==> src/rtl/rotor.sv <==
// Loadable one-position rotate register: each rising edge either resets, parallel-loads,
// rotates right or left by one bit, or holds. The output is the register itself.
module rotor #(
  parameter int unsigned WIDTH = 8
) (
  input  logic             clk,
  input  logic             rst,
  input  logic             load,
  input  logic             sigright,
  input  logic             sigleft,
  input  logic [WIDTH-1:0] in,
  output logic [WIDTH-1:0] out
);

  typedef enum logic [2:0] {
    OpHold,
    OpClear,
    OpLoad,
    OpRotR,
    OpRotL
  } op_e;

  op_e              op;
  logic [WIDTH-1:0] r_q;
  logic [WIDTH-1:0] r_d;
  logic [WIDTH-1:0] rot_right;
  logic [WIDTH-1:0] rot_left;

  // Priority decode; both rotate enables together is a defined no-op.
  always_comb begin
    op = OpHold;
    if (rst) begin
      op = OpClear;
    end else if (load) begin
      op = OpLoad;
    end else if (sigright && !sigleft) begin
      op = OpRotR;
    end else if (sigleft && !sigright) begin
      op = OpRotL;
    end
  end

  assign rot_right = {r_q[0], r_q[WIDTH-1:1]};
  assign rot_left  = {r_q[WIDTH-2:0], r_q[WIDTH-1]};

  always_comb begin
    r_d = r_q;
    unique case (op)
      OpClear: r_d = '0;
      OpLoad:  r_d = in;
      OpRotR:  r_d = rot_right;
      OpRotL:  r_d = rot_left;
      default: r_d = r_q;
    endcase
  end

  always_ff @(posedge clk) begin
    r_q <= r_d;
  end

  assign out = r_q;

endmodule

==> config.mk <==
export PLATFORM = asap7
export DESIGN_NAME = rotor
export DESIGN_NICKNAME = d
export VERILOG_FILES = /design/src/rtl/rotor.sv
export SDC_FILE = /design/constraint.sdc
export NUM_CORES = 1
export LEC_CHECK = 0
export ABC_CLOCK_PERIOD_IN_PS = 400
export BUFFER_PORTS_ARGS = -buffer_cell BUFx2_ASAP7_75t_R
export CAP_MARGIN = 25
export CORE_MARGIN = 1.5
export CORE_UTILIZATION = 40
export CORNER = TC
export DETAILED_ROUTE_END_ITERATION = 8
export PLACE_DENSITY = 0.68
export SLEW_MARGIN = 5
export SYNTH_ARGS = -nofsm -noshare
export SYNTH_HDL_FRONTEND = slang
export SYNTH_SLANG_ARGS = --single-unit
==> constraint.sdc <==
# times in ps, capacitances in fF
create_clock -name clk -period 400 [get_ports clk]
set_input_delay 120 -clock clk [delete_from_list [all_inputs] [get_ports clk]]
set_output_delay 120 -clock clk [all_outputs]
set_load 5 [all_outputs]
Word-level counts from Yosys, hierarchy flattened
Cells that the tools add are included.
{"block": "classes", "eq_ne": 4, "mux": 5, "n_reduce_logical": 5}
{"cell": "8-bit one-hot mux with 4 select lines", "n": 1}
{"cell": "3-bit two-way mux", "n": 4}
{"cell": "3-bit by 2-bit == test with 1-bit output, second input constant", "n": 2}
{"cell": "4-bit nonzero test", "n": 1}
{"cell": "3-bit by 1-bit == test with 1-bit output, second input constant", "n": 1}
{"cell": "3-bit == test, second input constant", "n": 1}
{"cell": "1-bit logical AND", "n": 2}
{"cell": "1-bit zero test", "n": 2}
{"block": "totals", "ff_bits": 8, "in_bits": 13, "output_inout_bits": 8, "wordCells": 15}

Depth between registers and ports, before layout
Gate-level depths: netlist of the first run.
{"block": "depth", "depth_word": 8, "mapped_depth": 4, "depth_no_buf": 3}

Worst setup path after synthesis of the first run
No wires, ideal clock.
{"block": "synth_path", "path_type": "input to register", "from": "input port load", "to": "register r_q[0], in the netlist out[0]", "setup_ps": 20.4, "arrival_ps": 220.4, "required_ps": 379.6, "path_slack_ps": 159.2, "cell_stages": 4, "n_path_buf": 1, "cell_sequence": "BUFx6f NOR2x2 AND3x4 AO221x2"}
{"block": "synth_between", "elab_chain_cells": 4, "word_cells_on_any_way": 8, "cone_classes": "eq/ne (4); mux (3); reduce/logical (1)"}
{"element": "start, declared", "line_no": "8", "text": "input logic load,"}
{"element": "3-bit two-way mux *", "line_no": "34", "text": "end else if (load) begin"}
{"element": "3-bit two-way mux *", "line_no": "32", "text": "if (rst) begin"}
{"element": "3-bit == test, or another cell as far along", "line_no": "48", "text": "unique case (op)"}
{"element": "8-bit one-hot mux with 4 select lines / 4-bit nonzero test (equally long branches)"}
{"element": "end signal, assigned", "line_no": "58", "text": "r_q <= r_d;"}
{"element": "end, declared", "line_no": "24", "text": "logic [WIDTH-1:0] r_q;"}
Every way passes the cells marked *; elsewhere a longest branch is shown, timed or not.
A chain may end at the register's enable or synchronous reset.

Worst setup path after layout of the first run
{"block": "layout_path", "from": "register r_q[7], in the netlist out[7]", "to": "output port out[7]"}
{"element": "end, declared", "line_no": "12", "text": "output logic [WIDTH-1:0] out"}
No word-level cell between the ends.

==> insert_results.sql, run 1 <==
INSERT INTO impl_metrics (metric_group, metric, value, unit) VALUES
('outcome', 'run_status', 'completed', ''),
('sta', 'max_freq', '3850', 'MHz'),
('clock_network', 'cts.repair.resized', '0', ''),
('place', 'io_buffers', '20', ''),
('die', 'io_pins', '21', ''),
('yosys', 'number_of_warnings_reported_in_the_yosys_synthesis_log', '1', ''),
('global_routing', 'global_route_wire_length_before_repair', '257', 'um'),
('worst_setup_path', 'worstSetupStartpointType', 'flop', ''),
('pwr', 'vdd_ir_drop_max', '1550', 'uV'),
('yosys', 'post_synth_cell_types', '10', ''),
('worst_setup_path', 'timing.critical_path.fanout_max', '4', ''),
('clock_network', 'clk-insertion-delay-late', '37', 'ps'),
('worst_setup_path', 'endpoint_kind', 'output pin', ''),
('yosys', 'syn-cell-area', '6.59', 'um^2'),
('yosys', 'postSynthAreaPerCell', '0.137', 'um^2'),
('final_layout', 'areaGrowthSynthToFinish', '33.4', '%'),
('clock_network', 'cts_buffers', '3', ''),
('yosys', 'synth_seq_cells', '8', ''),
('sta', 'max_slew.worst_pin.slew', '55.2', 'ps'),
('clock_network', 'cts.root.buffer_cell', 'BUFx2', ''),
('detailed_routing', 'drt-vias-per-instance', '5.98', ''),
('worst_setup_path', 'endpoint_required_time_on_the_critical_path', '280', 'ps'),
('global_routing', 'grt_use_total', '0.0410', ''),
('detailed_routing', 'detailedRoute.firstPassIterationCount', '4', ''),
('place', 'gpl.final_weighted_congestion', '0.509', ''),
('sta', 'setup_total_negative_slack', '0', 'ps'),
('job', 'drv.max_cap_violation_count', '0', ''),
('final_layout', 'most_common_library_cell_in_the_layout_ignoring_fill_and_taps', 'BUFx2', ''),
('sta', 'rsz0062_at_grt', 'no', ''),
('detailed_routing', 'drt_iter0_markers', '21', ''),
('detailed_routing', 'wl_per_cell', '1.60', 'um'),
('yosys', 'seq_area_frac_synth', '0.354', ''),
('sta', 'slew-limit-headroom', '0.828', ''),
('sta', 'finalClockSkew', '2.03', 'ps'),
('die', 'die-height', '7.06', 'um'),
('sta', 'post-route-period-util', '0.649', ''),
('sta', 'setup_violating_endpoint_count_in_the_final_report', '0', ''),
('sta', 'hold_violations_final', '0', ''),
('worst_setup_path', 'criticalPathCategory', 'reg2out', ''),
('detailed_routing', 'dr_total_vias', '580', ''),
('global_routing', 'grt_start_max_net_pins', '11', ''),
('worst_setup_path', 'reg2reg_from', 'out[7]', ''),
('worst_setup_path', 'arrival', '140', 'ps'),
('die', 'die-area', '49.8', 'um^2'),
('place', 'postPlaceCellArea', '8.57', 'um^2'),
('global_routing', 'grt-ovfl-total', '0', ''),
('global_routing', 'via_count_of_the_first_global_routing_pass', '557', ''),
('final_layout', 'layout.nets', '84', ''),
('clock_network', 'post_cts_hold_buffer_count', '0', ''),
('sta', 'minimum_period_implied_by_the_final_worst_setup_slack', '260', 'ps'),
('worst_hold_path', 'worstHoldStart', 'out[6]', ''),
('detailed_routing', 'final_antenna_net_count', '0', ''),
('final_layout', 'filler_cell_count', '96', ''),
('sta', 'total_count_of_max_transition_violations_in_the_final_report', '0', ''),
('die', 'chipWidth', '7.06', 'um'),
('clock_network', 'clk_transition_reported_paths', '15', 'ps'),
('detailed_routing', 'routed_wirelength', '155', 'um'),
('detailed_routing', 'drcViolationCount', '0', ''),
('yosys', 'post_syn_nets', '61', ''),
('worst_setup_path', 'setup.worst_path.start', 'out[7]', ''),
('clock_network', 'cts_setup_buffers', '0', ''),
('die', 'initial_utilization', '0.436', ''),
('clock_network', 'clock_sinks', '8', ''),
('clock_network', 'clockBufferDepth', '2', ''),
('pwr', 'power_density', '6420', 'nW/um^2'),
('final_layout', 'most-common-layout-cells', 'BUFx2 (23), INVx1 (10)', ''),
('clock_network', 'cts.htree.levels', '1', ''),
('final_layout', 'finish.instance_area', '8.79', 'um^2'),
('place', 'detailed_place_hpwl', '121', 'um'),
('final_layout', 'largest_reg_flops', '8', ''),
('die', 'floorplan.core_area', '15.1', 'um^2'),
('pwr', 'leakage', '6.68', 'nW'),
('die', 'std_cell_rows', '14', ''),
('final_layout', 'antenna-diode-count', '0', ''),
('clock_network', 'tritoncts', 'built', ''),
('final_layout', 'share_of_final_layout_standard_cells_stronger_than_drive_strength_1', '0.478', ''),
('yosys', 'synthesis.instances', '48', ''),
('worst_hold_path', 'min_path_type', 'reg2reg', '');
## path summary, 6_finish.rpt
kind,endpoint,slack (ps),depth (start not counted)
setup reg to reg,out[6],262,3
hold reg to reg,out[7],78,2
setup / recovery,out[7],140,2
hold / removal,out[7],78,2
## area by class of cell
type | instances | area (um^2) | area share
Timing Repair Buffer | 20 | 1.46 | 0.166
Multi-Input combinational cell | 28 | 3.53 | 0.401
Inverter | 10 | 0.437 | 0.0498
Tap cell | 28 | 0.816 | 0.0929
Sequential cell | 8 | 2.33 | 0.265
Clock buffer | 3 | 0.219 | 0.0249
## worst max-delay path, stage by stage, from the launching register on
cell and delay, ps:
DFFHQNx1 49, INVx1 20, BUFx2 33
## stage by stage
| stage | util | std cells | hold WS (ps) | power (mW) | setup WS, ps |
|---|---|---|---|---|---|
| floorplan | - | 48 | 98.0 | 0.0377 | 159 |
| global placement | 0.568 | 94 | 79.9 | 0.0419 | 138 |
| detailed placement | 0.568 | 94 | 79.9 | 0.0420 | 137 |
| CTS | 0.582 | 97 | 77.2 | 0.0568 | 140 |
| global route | 0.582 | 97 | 80.1 | 0.0588 | 131 |
| finish | 0.582 | 97 | 77.6 | 0.0564 | 140 |
## routing by layer
metal  global-route usage  vias to the layer above  wire (um)
M1                      -                      230          -
M2                 0.0775                      286         59
M3                 0.0723                       51         64
M4                 0.0233                       13         20
M5                 0.0305                        0         11
M6                      0                        0          0
M7                      0                        -          0
## report_power, final
group          internal [mW]  switching, mW  leakage [nW]  total (mW)
registers             0.0256       0.000408          1.80      0.0261
clock network        0.00766        0.00760         0.205      0.0153
logic                0.00615        0.00897          4.68      0.0151
## kinds of logic after synthesis
| family | synth area share |
|---|---|
| AO/OA/AOI/OAI | 0.336 |
| XOR/XNOR | 0.0265 |
| buffers and inverters | 0.111 |
| flip-flops | 0.354 |
| AND/OR/NAND/NOR | 0.173 |
## cells in the mapped netlist
library cell   n  share of area
DFFHQNx1       8           0.35
AND3x1         8           0.11
AO32x1         8           0.14
BUFx6f         2          0.044
NOR2x2         1          0.022
AND3x4         1          0.031
XNOR2x1        1          0.027
NOR2x1         1          0.013
AO221x2        8           0.19
INVx1         10          0.066
Power figures use the tool's default switching activity.
==> inputs of run 2 (changes only) <==
--- a/config.mk
+++ b/config.mk
@@ -5,7 +5,7 @@
 export SDC_FILE = /design/constraint.sdc
 export NUM_CORES = 1
 export LEC_CHECK = 0
-export ABC_CLOCK_PERIOD_IN_PS = 400
+export ABC_CLOCK_PERIOD_IN_PS = 239
 export BUFFER_PORTS_ARGS = -buffer_cell BUFx2_ASAP7_75t_R
 export CAP_MARGIN = 25
 export CORE_MARGIN = 1.5
==> constraint.sdc (replaced) <==
# times in ps, capacitances in fF
create_clock -name clk -period 239 [get_ports clk]
set_input_delay 71.7 -clock clk [delete_from_list [all_inputs] [get_ports clk]]
set_output_delay 71.7 -clock clk [all_outputs]
set_load 5 [all_outputs]
==> run 2 against run 1 <==
  * Critical endpoint is now out[0]
  * Clock-buffer cell count is the same
  * Combinational power increased by 68%
  * Highest routed layer unchanged
  * Clock skew down 0.24 ps
  * Final area unchanged
  * Power is 68% higher
==> insert_results.sql, run 2 (synthesis gave the netlist of run 1 again) <==
INSERT INTO impl_metrics (metric_group, metric, value, unit) VALUES
('detailed_routing', 'wl_per_cell', '1.61', 'um'),
('clock_network', 'post_cts_hold_buffer_count', '0', ''),
('clock_network', 'clk-insertion-delay-late', '37', 'ps'),
('sta', 'setup_ws', '27.0', 'ps'),
('detailed_routing', 'drcViolationCount', '0', ''),
('place', 'postPlaceCellArea', '8.57', 'um^2'),
('detailed_routing', 'routed_wirelength', '156', 'um'),
('sta', 'minimum_period_implied_by_the_final_worst_setup_slack', '212', 'ps'),
('clock_network', 'cts.root.buffer_cell', 'BUFx2', ''),
('final_layout', 'filler_cell_count', '103', ''),
('worst_setup_path', 'timing.critical_path.fanout_max', '4', ''),
('worst_setup_path', 'slowest_stage', 'DFFHQNx1', ''),
('worst_hold_path', 'min_path_type', 'reg2reg', ''),
('sta', 'hold_violations_final', '0', ''),
('worst_setup_path', 'endpoint_required_time_on_the_critical_path', '167', 'ps'),
('sta', 'total_count_of_max_transition_violations_in_the_final_report', '0', ''),
('detailed_routing', 'final_antenna_net_count', '0', ''),
('pwr', 'power_density', '10800', 'nW/um^2'),
('pwr', 'vdd_ir_drop_max', '2650', 'uV'),
('global_routing', 'global_route_wire_length_before_repair', '255', 'um'),
('clock_network', 'cts.repair.resized', '0', ''),
('die', 'std_cell_rows', '14', ''),
('final_layout', 'layout.nets', '84', ''),
('sta', 'max_freq', '4720', 'MHz'),
('final_layout', 'most-common-layout-cells', 'BUFx2 (23), INVx1 (10)', ''),
('worst_setup_path', 'criticalPathCategory', 'reg2out', ''),
('sta', 'setup_violating_endpoint_count_in_the_final_report', '0', ''),
('worst_setup_path', 'endpoint_kind', 'output pin', ''),
('final_layout', 'largest_reg_flops', '8', ''),
('global_routing', 'grt-ovfl-total', '0', ''),
('final_layout', 'most_common_library_cell_in_the_layout_ignoring_fill_and_taps', 'BUFx2', ''),
('sta', 'slew-limit-headroom', '0.826', ''),
('global_routing', 'grt_use_total', '0.0414', ''),
('detailed_routing', 'detailedRoute.firstPassIterationCount', '3', ''),
('sta', 'setup_total_negative_slack', '0', 'ps'),
('die', 'floorplan.core_area', '15.1', 'um^2'),
('worst_setup_path', 'cpPeakStageDelay', '49', 'ps'),
('worst_setup_path', 'worstSetupStartpointType', 'flop', ''),
('job', 'drv.max_cap_violation_count', '0', ''),
('clock_network', 'cts_setup_buffers', '0', ''),
('final_layout', 'antenna-diode-count', '0', ''),
('place', 'io_buffers', '20', ''),
('clock_network', 'tritoncts', 'built', ''),
('detailed_routing', 'drt_iter0_markers', '18', ''),
('worst_setup_path', 'timing.critical_path.cells', 'INVx1 > BUFx2', ''),
('worst_setup_path', 'arrival', '140', 'ps'),
('final_layout', 'areaGrowthSynthToFinish', '33.4', '%'),
('final_layout', 'share_of_final_layout_standard_cells_stronger_than_drive_strength_1', '0.478', ''),
('place', 'detailed_place_hpwl', '121', 'um'),
('die', 'io_pins', '21', ''),
('die', 'chipWidth', '7.06', 'um'),
('clock_network', 'cts_buffers', '3', ''),
('place', 'gpl.final_weighted_congestion', '0.509', ''),
('sta', 'max_slew.worst_pin.slew', '55.6', 'ps'),
('die', 'die-height', '7.06', 'um'),
('detailed_routing', 'drt-vias-per-instance', '5.81', ''),
('clock_network', 'clockBufferDepth', '2', ''),
('global_routing', 'via_count_of_the_first_global_routing_pass', '587', ''),
('global_routing', 'grt_start_max_net_pins', '11', ''),
('final_layout', 'finish.instance_area', '8.79', 'um^2'),
('sta', 'post-route-period-util', '0.887', ''),
('sta', 'rsz0062_at_grt', 'no', ''),
('pwr', 'leakage', '6.68', 'nW'),
('detailed_routing', 'dr_total_vias', '564', ''),
('die', 'die-area', '49.8', 'um^2'),
('clock_network', 'cts.htree.levels', '1', ''),
('clock_network', 'clk_transition_reported_paths', '15', 'ps'),
('die', 'initial_utilization', '0.436', ''),
('place', 'dp_slack', '24.3', 'ps'),
('clock_network', 'clock_sinks', '8', ''),
('outcome', 'run_status', 'completed', ''),
('sta', 'finalHoldWorstSlack', '77.8', 'ps'),
('sta', 'finalClockSkew', '1.79', 'ps');
==> run 2: cell counts in the layout (fill, tap and decap cells not counted) <==
Identical to the previous run, type by type.
==> run 2: final cells by class <==
class | instances | area, um^2 | area share
clock buffers | 3 | 0.219 | 0.0249
well taps | 28 | 0.816 | 0.0929
flip-flops and latches | 8 | 2.33 | 0.265
inverters | 10 | 0.437 | 0.0498
repair buffers | 20 | 1.46 | 0.166
multi-input cells | 28 | 3.53 | 0.401
==> run 2: path summary, 6_finish.rpt <==
| kind | from | end | slack [ps] | cells after the start |
|---|---|---|---|---|
| hold / removal | out[6] | out[7] | 78 | 2 |
| setup reg to reg | out[0] | out[7] | 101 | 3 |
| hold reg to reg | out[6] | out[7] | 78 | 2 |
| setup / recovery | out[0] | out[0] | 27 | 2 |
==> run 2: critical path: cells and delay by family (launching register included) <==
family / cells / cell delay (ps)
buffers and inverters: 2 / 53
DFF: 1 / 49
==> run 2: routing by layer <==
layer	share of wire	wire length [um]	GRT usage	up-vias
M1	-	-	-	229
M2	0.38	59	0.0818	286
M3	0.43	67	0.0717	38
M4	0.12	18	0.0192	11
M5	0.071	11	0.0331	0
M6	0	0	0	0
M7	0	0	0	-
==> run 2: per-stage QoR <==
step	std cells	utilization	total power, mW
after floorplan	48	-	0.0631
after global placement	94	0.568	0.0701
after global routing	97	0.582	0.0982
after detailed placement	94	0.568	0.0702
after CTS	97	0.582	0.0953
final	97	0.582	0.0947
==> run 2: where the power goes <==
part / internal, mW / switching [mW]
sequential: 0.0429 / 0.000689
combinational: 0.0103 / 0.0150
clock: 0.0128 / 0.0130
==> inputs of run 3 (changes only) <==
--- a/config.mk
+++ b/config.mk
@@ -9,10 +9,9 @@
 export BUFFER_PORTS_ARGS = -buffer_cell BUFx2_ASAP7_75t_R
 export CAP_MARGIN = 25
 export CORE_MARGIN = 1.5
-export CORE_UTILIZATION = 40
+export CORE_UTILIZATION = 35
 export CORNER = TC
 export DETAILED_ROUTE_END_ITERATION = 8
-export PLACE_DENSITY = 0.68
 export SLEW_MARGIN = 5
 export SYNTH_ARGS = -nofsm -noshare
 export SYNTH_HDL_FRONTEND = slang
==> run 3 against run 2 <==
  * Routed wire length decreased by 1.3%
  * Die area is 8.1% higher
  * Clock skew grew 0.74 ps
  * Largest cell class unchanged
  * Final area grew 0.66%
  * Largest power group unchanged
  * Combinational power is essentially flat
  * Critical endpoint is now out[6]
==> insert_results.sql, run 3 (synthesis gave the netlist of run 1 again) <==
INSERT INTO impl_metrics (metric_group, metric, value, unit) VALUES
('die', 'floorplan.core_area', '17.5', 'um^2'),
('worst_hold_path', 'min_path_type', 'reg2reg', ''),
('detailed_routing', 'final_antenna_net_count', '0', ''),
('final_layout', 'largest_reg_flops', '8', ''),
('outcome', 'run_status', 'completed', ''),
('die', 'initial_utilization', '0.377', ''),
('clock_network', 'clockBufferDepth', '2', ''),
('final_layout', 'multi_input_comb_area', '3.53', 'um^2'),
('die', 'die-area', '53.9', 'um^2'),
('final_layout', 'layout.nets', '84', ''),
('clock_network', 'tritoncts', 'built', ''),
('clock_network', 'cts_setup_buffers', '0', ''),
('place', 'io_buffers', '20', ''),
('die', 'chipWidth', '7.34', 'um'),
('die', 'die-height', '7.34', 'um'),
('sta', 'finalHoldWorstSlack', '77.7', 'ps'),
('global_routing', 'grt-ovfl-total', '0', ''),
('clock_network', 'cts.repair.resized', '0', ''),
('final_layout', 'antenna-diode-count', '0', ''),
('global_routing', 'grt_start_max_net_pins', '11', ''),
('detailed_routing', 'wl_per_cell', '1.56', 'um'),
('worst_setup_path', 'slowest_stage', 'DFFHQNx1', ''),
('die', 'io_pins', '21', ''),
('final_layout', 'most-common-layout-cells', 'BUFx2 (23), INVx1 (10)', ''),
('pwr', 'p_total', '0.0946', 'mW'),
('die', 'std_cell_rows', '15', ''),
('detailed_routing', 'drt-vias-per-instance', '5.93', ''),
('sta', 'setup_ws', '27.1', 'ps'),
('worst_setup_path', 'arrival', '140', 'ps'),
('final_layout', 'most_common_library_cell_in_the_layout_ignoring_fill_and_taps', 'BUFx2', ''),
('final_layout', 'finish.instance_area', '8.85', 'um^2'),
('clock_network', 'clock_sinks', '8', ''),
('worst_setup_path', 'criticalPathCategory', 'reg2out', ''),
('sta', 'minimum_period_implied_by_the_final_worst_setup_slack', '212', 'ps'),
('place', 'detailed_place_hpwl', '121', 'um'),
('clock_network', 'clk_transition_reported_paths', '16', 'ps'),
('sta', 'slew-limit-headroom', '0.828', ''),
('sta', 'hold_violations_final', '0', ''),
('sta', 'setup_violating_endpoint_count_in_the_final_report', '0', ''),
('global_routing', 'grt_use_total', '0.0373', ''),
('worst_setup_path', 'timing.critical_path.fanout_max', '4', ''),
('clock_network', 'cts_buffers', '3', ''),
('sta', 'finalClockSkew', '2.53', 'ps'),
('sta', 'max_freq', '4720', 'MHz'),
('sta', 'post-route-period-util', '0.887', ''),
('worst_setup_path', 'endpoint_required_time_on_the_critical_path', '167', 'ps'),
('final_layout', 'share_of_final_layout_standard_cells_stronger_than_drive_strength_1', '0.478', ''),
('sta', 'rsz0062_at_grt', 'no', ''),
('global_routing', 'via_count_of_the_first_global_routing_pass', '553', ''),
('sta', 'setup_total_negative_slack', '0', 'ps'),
('pwr', 'power_density', '10700', 'nW/um^2'),
('final_layout', 'filler_cell_count', '108', ''),
('final_layout', 'areaGrowthSynthToFinish', '34.3', '%'),
('clock_network', 'post_cts_hold_buffer_count', '0', ''),
('detailed_routing', 'detailedRoute.firstPassIterationCount', '4', ''),
('pwr', 'leakage', '6.68', 'nW'),
('clock_network', 'clk-insertion-delay-late', '37', 'ps'),
('sta', 'total_count_of_max_transition_violations_in_the_final_report', '0', ''),
('worst_setup_path', 'worstSetupStartpointType', 'flop', ''),
('detailed_routing', 'drt_iter0_markers', '34', ''),
('detailed_routing', 'routed_wirelength', '154', 'um'),
('pwr', 'vdd_ir_drop_max', '3570', 'uV'),
('detailed_routing', 'dr_total_vias', '587', ''),
('job', 'drv.max_cap_violation_count', '0', ''),
('worst_setup_path', 'timing.critical_path.cells', 'INVx1 > BUFx2', ''),
('clock_network', 'cts.htree.levels', '1', ''),
('sta', 'max_slew.worst_pin.slew', '55.1', 'ps'),
('detailed_routing', 'drcViolationCount', '0', ''),
('place', 'postPlaceCellArea', '8.63', 'um^2'),
('worst_setup_path', 'endpoint_kind', 'output pin', ''),
('place', 'gpl.final_weighted_congestion', '0.475', ''),
('final_layout', 'seq_area', '2.33', 'um^2'),
('global_routing', 'global_route_wire_length_before_repair', '241', 'um'),
('place', 'dp_slack', '24.1', 'ps'),
('clock_network', 'cts.root.buffer_cell', 'BUFx2', ''),
('worst_setup_path', 'cpPeakStageDelay', '49', 'ps');
==> run 3: cell counts in the layout (fill, tap and decap cells not counted) <==
No cell type changed its count.
==> run 3: metal layers <==
layer / GRT usage / wire length [um] / vias up
M1: - / - / 230
M2: 0.0832 / 56 / 288
M3: 0.0542 / 60 / 57
M4: 0.0153 / 21 / 12
M5: 0.0343 / 16 / 0
M6: 0 / 0 / 0
M7: 0 / 0 / -
==> run 3: area by class of cell <==
| cell class | count | area share |
|---|---|---|
| sequential | 8 | 0.264 |
| clock buffer | 3 | 0.0247 |
| tap | 30 | 0.0988 |
| timing repair buffer | 20 | 0.165 |
| inverter | 10 | 0.0494 |
| multi-input combinational | 28 | 0.399 |
==> run 3: worst paths after layout <==
check	from	end	slack (ps)	cells after the start
worst min-delay path	out[2]	out[3]	78	2
worst max register to register	out[3]	out[2]	101	3
worst max-delay path	out[6]	out[6]	27	2
worst min register to register	out[2]	out[3]	78	2
==> run 3: stage by stage <==
stage               utilization  instances
floorplan                     -         48
global placement          0.493         96
detailed placement        0.493         96
CTS                       0.506         99
global route              0.506         99
finish                    0.506         99
==> run 3: critical path: cells and delay by family, from the launching register on <==
kind	cells	cell delay [ps]
buffers and inverters	2	53
DFF	1	49
==> run 3: report_power, final <==
group	internal, mW	switching, mW	leakage, nW
logic	0.0103	0.0150	4.68
clock network	0.0128	0.0129	0.205
registers	0.0429	0.000659	1.80
total	0.0660	0.0286	6.68
